### config.mk
export PLATFORM = ihp-sg13g2
export DESIGN_NAME = watchdog_pat_sequencer
export DESIGN_NICKNAME = d
export VERILOG_FILES = /design/src/rtl/watchdog_seq_pkg.sv /design/src/rtl/watchdog_hb_collector.sv /design/src/rtl/watchdog_pat_sequencer.sv
export SDC_FILE = /design/constraint.sdc
export NUM_CORES = 1
export LEC_CHECK = 0
export ABC_AREA = 1
export BUFFER_PORTS_ARGS = -buffer_cell sg13g2_buf_2
export CORE_ASPECT_RATIO = 0.75
export CORE_UTILIZATION = 48
export CTS_CLUSTER_SIZE = 6
export DETAILED_ROUTE_END_ITERATION = 10
export PLACE_DENSITY = 0.88
export SLEW_MARGIN = 20
export SYNTH_ARGS = -nofsm -noshare
export SYNTH_HDL_FRONTEND = slang
export SYNTH_HIERARCHICAL = 1
export SYNTH_SLANG_ARGS = --single-unit
### constraint.sdc
create_clock -name clk -period 2 [get_ports clk]
set_input_delay 0.2 -clock clk [delete_from_list [all_inputs] [get_ports clk]]
set_output_delay 0.2 -clock clk [all_outputs]
set_load 0.05 [all_outputs]
### src/rtl/watchdog_seq_pkg.sv
// Shared state encoding, watchdog register map and write-strobe codes.
package watchdog_seq_pkg;

    typedef enum logic [2:0] {
        ST_IDLE   = 3'd0,
        ST_DIS    = 3'd1,
        ST_WOPEN  = 3'd2,
        ST_WCLOSE = 3'd3,
        ST_EN     = 3'd4,
        ST_RUN    = 3'd5,
        ST_PAT    = 3'd6,
        ST_FAULT  = 3'd7
    } state_t;

    localparam logic [5:0] ADDR_ENABLE = 6'h0;
    localparam logic [5:0] ADDR_OPEN   = 6'h1;
    localparam logic [5:0] ADDR_CLOSE  = 6'h2;
    localparam logic [5:0] ADDR_PAT    = 6'h3;

    localparam logic [1:0] WR_32   = 2'b10;
    localparam logic [1:0] WR_NONE = 2'b11;

    // Busy covers the states that are part of a write sequence.
    function automatic logic is_busy(input state_t s);
        return !(s == ST_IDLE || s == ST_RUN || s == ST_FAULT);
    endfunction

endpackage

### src/rtl/watchdog_hb_collector.sv
// Tracks which masked requesters have checked in since the last pat and
// how many cycles have elapsed in RUN since then.
module watchdog_hb_collector #(
    parameter int N_REQ = 4
) (
    input  logic             clk,
    input  logic             rst,
    input  logic             clear,
    input  logic             load,
    input  logic             run,
    input  logic [N_REQ-1:0] hb_req,
    input  logic [N_REQ-1:0] hb_mask,
    output logic [N_REQ-1:0] seen,
    output logic             all_seen,
    output logic [7:0]       gap
);

    logic [N_REQ-1:0] r_seen;
    logic [7:0]       r_gap;
    logic [N_REQ-1:0] w_hb;

    assign w_hb = hb_req & hb_mask;

    // Clear wins over load; a heartbeat arriving on the pat cycle seeds the next round.
    always_ff @(posedge clk or posedge rst) begin
        if (rst) begin
            r_seen <= '0;
            r_gap  <= '0;
        end else if (clear) begin
            r_seen <= '0;
            r_gap  <= '0;
        end else if (load) begin
            r_seen <= w_hb;
            r_gap  <= '0;
        end else if (run) begin
            r_seen <= r_seen | w_hb;
            if (r_gap != 8'hFF) begin
                r_gap <= r_gap + 8'd1;
            end
        end
    end

    // Same-cycle heartbeats count toward completeness; an empty mask never completes.
    always_comb begin
        all_seen = (hb_mask != '0) && (((r_seen | hb_req) & hb_mask) == hb_mask);
    end

    assign seen = r_seen;
    assign gap  = r_gap;

endmodule

### src/rtl/watchdog_pat_sequencer.sv
// Programs a windowed watchdog (disable, open, close, enable) and then pats it
// once every masked requester has checked in and the minimum gap has elapsed.
//
// cfg_start is a single-cycle request with no ready: it is accepted only in
// IDLE, RUN or FAULT (taking priority over expiry and pat there) and dropped
// silently in any other state.
module watchdog_pat_sequencer
    import watchdog_seq_pkg::*;
#(
    parameter int         N_REQ   = 4,
    parameter logic [7:0] PAT_GAP = 8'd16
) (
    input  logic             clk,
    input  logic             rst,
    input  logic             cfg_start,
    input  logic [31:0]      cfg_open,
    input  logic [31:0]      cfg_close,
    input  logic [N_REQ-1:0] hb_req,
    input  logic [N_REQ-1:0] hb_mask,
    input  logic             wd_expired,
    output logic [5:0]       wd_address,
    output logic [31:0]      wd_data,
    output logic [1:0]       wd_write_n,
    output logic             busy,
    output logic             fault,
    output logic [N_REQ-1:0] missing,
    output logic [15:0]      pat_count,
    output state_t           dbg_state
);

    state_t           r_state;
    state_t           w_state_next;
    logic             w_accept;
    logic [31:0]      r_cfg_open;
    logic [31:0]      r_cfg_close;
    logic [15:0]      r_pat_count;
    logic [N_REQ-1:0] r_missing;
    logic [N_REQ-1:0] w_seen;
    logic             w_all_seen;
    logic [7:0]       w_gap;

    watchdog_hb_collector #(.N_REQ(N_REQ)) u_collector (
        .clk      (clk),
        .rst      (rst),
        .clear    (w_accept),
        .load     (r_state == ST_PAT),
        .run      (r_state == ST_RUN),
        .hb_req   (hb_req),
        .hb_mask  (hb_mask),
        .seen     (w_seen),
        .all_seen (w_all_seen),
        .gap      (w_gap)
    );

    // State register.
    always_ff @(posedge clk or posedge rst) begin
        if (rst) begin
            r_state <= ST_IDLE;
        end else begin
            r_state <= w_state_next;
        end
    end

    // Next state: configuration sequence steps unconditionally; RUN arbitrates
    // cfg_start > expiry > pat.
    always_comb begin
        w_state_next = r_state;
        w_accept     = 1'b0;
        case (r_state)
            ST_IDLE, ST_FAULT: begin
                if (cfg_start) begin
                    w_accept     = 1'b1;
                    w_state_next = ST_DIS;
                end
            end
            ST_DIS:    w_state_next = ST_WOPEN;
            ST_WOPEN:  w_state_next = ST_WCLOSE;
            ST_WCLOSE: w_state_next = ST_EN;
            ST_EN:     w_state_next = ST_RUN;
            ST_RUN: begin
                if (cfg_start) begin
                    w_accept     = 1'b1;
                    w_state_next = ST_DIS;
                end else if (wd_expired) begin
                    w_state_next = ST_FAULT;
                end else if (w_all_seen && (w_gap >= PAT_GAP)) begin
                    w_state_next = ST_PAT;
                end
            end
            ST_PAT: begin
                w_state_next = wd_expired ? ST_FAULT : ST_RUN;
            end
            default: w_state_next = ST_IDLE;
        endcase
    end

    // Watchdog write bus decoded from the registered state only.
    always_comb begin
        wd_write_n = WR_NONE;
        wd_address = ADDR_ENABLE;
        wd_data    = 32'd0;
        case (r_state)
            ST_DIS: begin
                wd_write_n = WR_32;
                wd_address = ADDR_ENABLE;
                wd_data    = 32'd0;
            end
            ST_WOPEN: begin
                wd_write_n = WR_32;
                wd_address = ADDR_OPEN;
                wd_data    = r_cfg_open;
            end
            ST_WCLOSE: begin
                wd_write_n = WR_32;
                wd_address = ADDR_CLOSE;
                wd_data    = r_cfg_close;
            end
            ST_EN: begin
                wd_write_n = WR_32;
                wd_address = ADDR_ENABLE;
                wd_data    = 32'd1;
            end
            ST_PAT: begin
                wd_write_n = WR_32;
                wd_address = ADDR_PAT;
                wd_data    = 32'd1;
            end
            default: ;
        endcase
    end

    // Window capture, pat counting and the fault snapshot of missing requesters.
    always_ff @(posedge clk or posedge rst) begin
        if (rst) begin
            r_cfg_open  <= '0;
            r_cfg_close <= '0;
            r_pat_count <= '0;
            r_missing   <= '0;
        end else begin
            if (w_accept) begin
                r_cfg_open  <= cfg_open;
                r_cfg_close <= cfg_close;
                r_pat_count <= '0;
            end else if (r_state == ST_PAT && r_pat_count != 16'hFFFF) begin
                r_pat_count <= r_pat_count + 16'd1;
            end
            if (r_state != ST_FAULT && w_state_next == ST_FAULT) begin
                r_missing <= hb_mask & ~w_seen;
            end
        end
    end

    assign busy      = is_busy(r_state);
    assign fault     = (r_state == ST_FAULT);
    assign missing   = r_missing;
    assign pat_count = r_pat_count;
    assign dbg_state = r_state;

endmodule
# Yosys cells after proc, flatten, opt, wreduce, memory -nomap -nowiden
# Cells that the tools add are included.
# word_totals
register_bits	99
input_bits	76
out_inout_bits	65
wordCells	65
# classes
add_sub_neg	2
magnitude_cmp	1
eq_ne	12
n_mux	20
n_bitwise	6
n_reduce_logical	17
# ops
operator	n
$pmux 32 s3	1
$mux 16	2
$mux 8	4
$pmux 3 s7	1
$add 16x1->16 const B	1
$ne 16x16->1 const B	1
$eq 3x3->1 const B	5
$and 4x4->4	3
$mux 3	4
$mux 4	3
$add 8x1->8 const B	1
$ge 8x5->1 const B	1
$ne 8x8->1 const B	1
$or 4x4->4	2
$eq 3x2->1 const B	2
$pmux 2 s3	1
$reduce_bool 3->1	2
$reduce_or 5->1	1
$eq 4x4->1	1
$logic_and 1x1->1	4
$not 4->4	1
$reduce_bool 4->1	1
$reduce_or 2->1	2
$eq 3x1->1 const B	1
9 further kinds	12

# Depth between registers and ports, before layout
# Gate-level depths: netlist of the first run.
# depth
depth_word	11
depth_mapped	14
depth_no_buf	12

# Modules after synthesis
# The synthesis of the first run kept the hierarchy.
# modules_own_cells
mod	n_inst	cells_per_inst	area_each_um2	seq_area_each_um2
watchdog_pat_sequencer	1	451	7478.9	4262.0
watchdog_hb_collector	1	94	1255.6	587.9

# Least setup slack after synthesis of the first run
# Ideal clock, no wire load.
# synth_path
path_kind	register to register
from	register r_state[2], in the netlist dbg_state[2]
to	register u_collector.r_gap[0], in the netlist u_collector/gap[0]
setup_ns	0.116
arrival_ns	1.910
required_ns	1.884
path_slack_ns	-0.026
path_stages_with_launch	14
n_path_buf	2
synth_period_minus_slack_ns	2.026
path_cell_list	dfrbpq_1 > nand2_1 > inv_1 > a21oi_1 > nor2_1 > buf_1 > buf_1 > inv_2 > nand2b_2 > nor2b_1 > nand4_1 > nand2_2 > nand2_1 > nand2b_2
# synth_via
elab_chain_len	5
word_cells_on_any_way	11
cone_classes	eq/ne: 3; mux: 3; reduce/logical: 5
# synth_lines
item	line	text
start: declaration	watchdog_pat_sequencer.sv:31	state_t r_state;
start signal: assignment	watchdog_pat_sequencer.sv:60	r_state <= w_state_next;
$eq 3x3->1 / $logic_not 3->1 (equally long branches)	watchdog_pat_sequencer.sv:69	case (r_state)
$reduce_or 3->1 (no source line) (*)	--	
$mux 1 (*)	--	
net w_accept	watchdog_pat_sequencer.sv:33	logic w_accept;
$reduce_bool 3->1 (no source line)	--	
$reduce_and 2->1 (no source line)	--	
end signal: assignment	watchdog_hb_collector.sv:38	r_gap <= r_gap + 8'd1;
end: declaration	watchdog_hb_collector.sv:19	logic [7:0] r_gap;
# The timed path passes the listed nets; every way through them passes the cells marked *.
# A chain may end at the register's enable or synchronous reset.

# Worst setup path after layout of the first run
# layout_path
from	register r_pat_count[1], in the netlist pat_count[1]
to	register r_pat_count[4], in the netlist pat_count[4]
# layout_via
elab_chain_len	3
word_cells_on_any_way	6
cone_classes	add/sub: 1; eq/ne: 1; mux: 2; reduce/logical: 2
# layout_lines
item	line	text
start: declaration	watchdog_pat_sequencer.sv:36	logic [15:0] r_pat_count;
start signal: assignment	watchdog_pat_sequencer.sv:145	r_pat_count <= r_pat_count + 16'd1;
$add 16x1->16 / $ne 16x16->1 (equally long branches)	watchdog_pat_sequencer.sv:145, watchdog_pat_sequencer.sv:144	
$mux 16 / $logic_and 1x1->1 (equally long branches)	watchdog_pat_sequencer.sv:144	end else if (r_state == ST_PAT && r_pat_count != 16'hFFFF) begin
$mux 16 / $reduce_bool 2->1 (equally long branches)	--	
# Several ways; a longest one is shown, not always the timed one. The select of a mux whose other input is x is not followed.

==> results of run 1 <==
-- repair_timing --
action | 4_1_cts | 5_1_grt
endpoints found under the hold margin | 0 | 0
setup buffers | 0 | 1
endpoints found under the setup margin | 0 | 3
resized for setup | 0 | 0
-- worst min-delay path by stage --
stage | from | cells after the start | endpoint
5_1_grt | cfg_open[19] | 3 | r_cfg_open[19]$_DFFE_PP0P_
6_report | cfg_open[19] | 3 | r_cfg_open[19]$_DFFE_PP0P_
4_1_cts | cfg_open[19] | 3 | r_cfg_open[19]$_DFFE_PP0P_
3_5_place_dp | u_collector/seen[2]$_DFFE_PP0P_ | 2 | u_collector/seen[2]$_DFFE_PP0P_
2_1_floorplan | cfg_start | 1 | dbg_state[2]$_DFF_PP0_
3_3_place_gp | pat_count[2]$_DFFE_PP0P_ | 2 | pat_count[2]$_DFFE_PP0P_
-- through the flow --
step	cell area (um2)	std cells
2_1_floorplan	8770	548
3_3_place_gp	10200	708
3_5_place_dp	10200	708
4_1_cts	11000	738
5_1_grt	11000	739
6_report	11000	739
-- registers in the layout (all words and copies together), names as in the netlist --
register / cells
missing: 4
dbg_state: 3
r_cfg_open: 32
u_collector/gap: 8
r_cfg_close: 32
u_collector/seen: 4
pat_count: 16
-- metal layers --
| layer | part of all wire (%) | track usage (%) |
|---|---|---|
| Metal2 | 55 | 22.4 |
| Metal3 | 42 | 13.3 |
| Metal4 | 2.2 | 0 |
| Metal5 | 0.13 | 0 |
-- synthesized netlist by cell type --
cell	number	share of area [%]
buf_4	2	0.33
nor2b_1	4	0.42
a22oi_1	2	0.25
nand4_1	15	1.9
buf_8	1	0.27
a21o_1	1	0.15
buf_1	23	1.9
tiehi	1	0.083
inv_2	2	0.17
nor2_1	27	2.2
nand2_1	116	9.6
buf_2	1	0.10
nand2b_1	7	0.73
nand3b_1	5	0.73
nor3_1	9	0.93
mux2_1	32	6.6
nor3_2	4	0.75
o21ai_1	78	8.1
dfrbpq_1	99	56
a21oi_1	8	0.83
nand3_1	24	2.5
nand2b_2	2	0.33
tielo	1	0.083
inv_1	75	4.7
nor4_1	3	0.37
nand2_2	3	0.37
-- power by group --
| part | internal, mW | total (mW) | switching, mW |
|---|---|---|---|
| clock | 1.22 | 1.82 | 0.598 |
| combinational | 0.839 | 2.44 | 1.60 |
| sequential | 3.78 | 4.04 | 0.260 |
-- area by class of cell --
class / count / area [um2]
timing repair buffer: 188 / 1620
tie: 5 / 36.3
inverter: 77 / 423
fill: 913 / 6600
multi-input combinational: 340 / 3230
clock buffer: 17 / 749
clock inverter: 13 / 70.8
sequential: 99 / 4850
-- placed cells by master (no fill, tap or decap), drive strengths merged --
cell type and instances:
tielo 4, nor2b 4, inv 90, dfrbpq 99
nand4 15, nand3b 5, a22oi 2, nand2b 9
nand3 24, buf 205, o21ai 78, a21oi 8
a21o 1, nor2 27, tiehi 1, nand2 119
nor3 13, nor4 3, mux2 32
-- worst min-delay path: stages --
cell     delay, ns
buf_2         0.06
nand2_1       0.04
o21ai_1       0.04
-- logic make-up (layout without fill, tap and decap cells) --
group / count (synthesis) / after routing
buffers and inverters: 104 / 295
AO/OA/AOI/OAI: 89 / 89
flip-flops: 99 / 99
other: 2 / 5
multiplexers: 32 / 32
AND/OR/NAND/NOR: 219 / 219
==> impl_metrics.toml, run 1 <==
[synth]
yosysUniqueCellTypes = 26
yosys.area_share.simple_pct = 20.9
synth_warnings = 4
ys_ff_latch = 99
synth_comb_area_leader = "simple AND/OR/NAND/NOR gates"
synth-seq-area-share_pct = 55.5
synthMuxAreaShare_pct = 6.65
synth_compound_area_share_pct = 9.33
syn-instance-count = 545
synth_area_um2 = 8730
synth_xor_area_share_pct = 0
syn_avg_cell_area_um2 = 16.0

[sta]
clock.fmax_ghz = 0.564
hold_viol = 0
fin_hold_ws_ns = 0.0636
fanout_violations = 1
fin_skew_ns = 0.0251
slew_headroom_pct = 86.4
setup_tns_ns = 0
fin_crit_sh_pct = 88.6
fin_crit_ns = 1.77
rsz0062_at_grt = "false"
tightest_slew_ns = 0.341
setup_viol = 0
finalMaxSlewViolations = 0
finalWorstSetupSlack_ns = 0.227

[worst_setup_path]
cp.required_ns = 2.18
worstPathArrival_ns = 1.96
worstPathCellList = "nand2_2 > nor3_2 > nand4_1 > nor3_2 > nand4_1 > nor3_2 > nand3_1 > buf_1 > buf_2 > nand2b_1 > nand2_1 > nor2_1"
cpLargestDelayFamily = "simple AND/OR/NAND/NOR gates"
path_depth = 12
end_kind = "flip-flop"
path_buf_inv = 2
crit_top_cell = "nor3_2"
cp-start-kind = "flip-flop"
rrSetupSlack_ns = 0.23
cp-startpoint = "pat_count[1]$_DFFE_PP0P_"
crit_slowest_cell = "dfrbpq_1"
critPathMaxFanout = 8
max_stage_delay_ns = 0.22
r2r-end = "pat_count[4]$_DFFE_PP0P_"
r2r-start = "pat_count[1]$_DFFE_PP0P_"
path_class = "flip-flop to flip-flop"
crit_end = "pat_count[4]$_DFFE_PP0P_"
r2r_cells = 12

[route]
drt-initial-drc-count = 253
drc = 0
viasPerCell = 5.71
final_antenna_net_count = 0
wl_metal4_um = 402
wl_um = 18700
drt-pass1-iter-count = 5
post_drt_wl_per_cell_um = 25.3
drt-metal2-wl_um = 10400
wl_metal3_um = 7890
routed-via-count = 4217

[clocking]
clk_path_buf_depth = 2
numCtsBuffers = 17
cts.sinks = 99
cts_hold_buffers = 0
clock-root-buffer = "buf_8"
insertion_delay_ns = 0.31
htreeDepth = 4
clkSlewWorstSetupHoldPaths_ns = 0.03
cts_tree = "built"

[die]
ios = 141
die_h_um = 152
rows = 30
initial_core_util_pct = 49.7
taps = 0
core_area_um2 = 17600
die_w_um = 191
die-area_um2 = 29000

[outcome]
status = "finished with violations"
violations = "fanout limit"

[finish]
antennaDiodeCount = 0
post-route-util_pct = 62.5
layout-drive-gt1-share_pct = 23.0
syn_to_final_growth_pct = 25.7
fin_nets = 804

[placement]
place.gp.congestion = 0.537
dp_slack_ns = 0.157
io_buffers = 135
dp_hpwl_um = 15100

[job]
maxCapViolCount = 0

[global_route]
grt_overflow = 0
grt_pass1_vias = 4411
antenna_found_initial = 0
grtUsageTotal_pct = 8.70
grt_pass1_wl_um = 29400
grt_max_degree = 17

[power]
p_total_mw = 8.29
irDropWorstVdd_v = 0.0116
powerDensity_nw_per_um2 = 755
total_leakage_power_nw = 485

[min_path]
holdCritPathClass = "input port to flip-flop"
No activity file was read; power rests on OpenSTA's default activity.
==> run 2: changes to the inputs <==
==> constraint.sdc (replaced) <==
create_clock -name clk -period 2 [get_ports clk]
set_input_delay 0.2 -clock clk [delete_from_list [all_inputs] [get_ports clk]]
set_output_delay 0.2 -clock clk [all_outputs]
set_load 0.01 [all_outputs]
==> impl_metrics.toml, run 2 (synthesis gave the netlist of run 1 again) <==
[outcome]
status = "finished with violations"
violations = "fanout limit"

[finish]
layout_commonest_cell = "buf_2"
final_cell_mix = "137 x buf_2, 116 x nand2_1, 99 x dfrbpq_1"
layout.cells.non_filler = 737
antennaDiodeCount = 0
layout-drive-gt1-share_pct = 22.5
fin_nets = 802
nFillCells = 886
syn_to_final_growth_pct = 25.4

[sta]
rsz0062_at_grt = "false"
setup_viol = 0
fin_hold_ws_ns = 0.0714
fin_crit_ns = 1.77
hold_viol = 0
finalWorstSetupSlack_ns = 0.232
fanout_violations = 1
setup_tns_ns = 0
fin_skew_ns = 0.00671
tightest_slew_ns = 0.305
clock.fmax_ghz = 0.566
finalMaxSlewViolations = 0
fin_crit_sh_pct = 88.4
slew_headroom_pct = 87.8

[worst_setup_path]
cp.required_ns = 2.18
cp-start-kind = "flip-flop"
end_kind = "flip-flop"
worstPathArrival_ns = 1.95
critPathMaxFanout = 8
path_class = "flip-flop to flip-flop"

[route]
drc = 0
post_drt_wl_per_cell_um = 25.4
wl_um = 18700
drt-initial-drc-count = 303
viasPerCell = 5.86
routed-via-count = 4322
final_antenna_net_count = 0
drt-pass1-iter-count = 4

[die]
ios = 141
die_h_um = 152
die_w_um = 191
rows = 30
core_area_um2 = 17600
taps = 0
initial_core_util_pct = 49.7
die-area_um2 = 29000

[clocking]
clk_path_buf_depth = 2
numCtsBuffers = 17
clock-root-buffer = "buf_8"
htreeDepth = 4
cts_tree = "built"
insertion_delay_ns = 0.30
cts.sinks = 99
clkSlewWorstSetupHoldPaths_ns = 0.03

[placement]
dp_hpwl_um = 15000
place.gp.congestion = 0.546
io_buffers = 135
dp_slack_ns = 0.109
placed_cells = 704

[global_route]
grt_max_degree = 17
antenna_found_initial = 0
grt_pass1_wl_um = 29200
grt_pass1_vias = 4383
grtUsageTotal_pct = 8.65
grt_overflow = 0

[power]
irDropWorstVdd_v = 0.0101
total_leakage_power_nw = 488
powerDensity_nw_per_um2 = 708
p_total_mw = 7.75

[min_path]
holdCritPathClass = "input port to flip-flop"

[job]
maxCapViolCount = 0
==> run 2: through the flow <==
step,instance area (um2),utilization [%]
2_1_floorplan,8760,-
3_3_place_gp,10100,57.5
3_5_place_dp,10100,57.5
4_1_cts,10900,62.1
5_1_grt,10900,62.3
6_report,10900,62.3
==> run 2: critical path: stages (launching register included) <==
cell and delay [ns]:
dfrbpq_1 0.23, nand2_2 0.11, nor3_2 0.14, nand4_1 0.17, nor3_2 0.11, nand4_1 0.10
buf_2 0.11, nor3_2 0.11, nand3_1 0.13, buf_1 0.17, buf_2 0.15, nand4_1 0.05
nand2_1 0.06
==> run 2: layout make-up <==
| cell class | count | area, um2 | share of cell area [%] |
|---|---|---|---|
| multi-input cells | 340 | 3220 | 29.4 |
| repair buffers | 186 | 1600 | 14.6 |
| tie cells | 5 | 36.3 | 0.331 |
| clock buffers | 17 | 749 | 6.84 |
| clock inverters | 13 | 70.8 | 0.646 |
| inverters | 77 | 423 | 3.86 |
| flip-flops and latches | 99 | 4850 | 44.3 |
==> run 2: final timing paths <==
path                                          start  cells past startpoint  slack [ns]                              end
setup / recovery           pat_count[0]$_DFFE_PP0P_                     12        0.23        pat_count[12]$_DFFE_PP0P_
hold / removal                         cfg_open[17]                      3        0.07       r_cfg_open[17]$_DFFE_PP0P_
setup reg to reg           pat_count[0]$_DFFE_PP0P_                     12        0.23        pat_count[12]$_DFFE_PP0P_
hold reg to reg              missing[0]$_DFFE_PP0P_                      2        0.30           missing[0]$_DFFE_PP0P_
max in group asynchronous                       rst                      4        1.25        r_cfg_open[9]$_DFFE_PP0P_
min in group asynchronous                       rst                      2        0.22  u_collector/seen[0]$_DFFE_PP0P_
==> run 2: layer usage <==
metal   vias up  wire length [um]  global-route usage [%]
Metal2     1974             10200                    22.5
Metal3      136              7900                    13.0
Metal4        0               651                  0.0760
Metal5        -                 0                       0
Metal1     2212                 -                       -
==> run 2: power by group <==
part	switching, mW	internal, mW
Clock	0.600	1.22
Sequential	0.256	3.78
Combinational	1.08	0.816
Total	1.94	5.81
==> run 2: what timing repair did <==
item	in CTS	in global routing
endpoints found under the setup margin	0	23
setup buffers	0	3
gates resized for setup	0	2
hold buffers	0	0
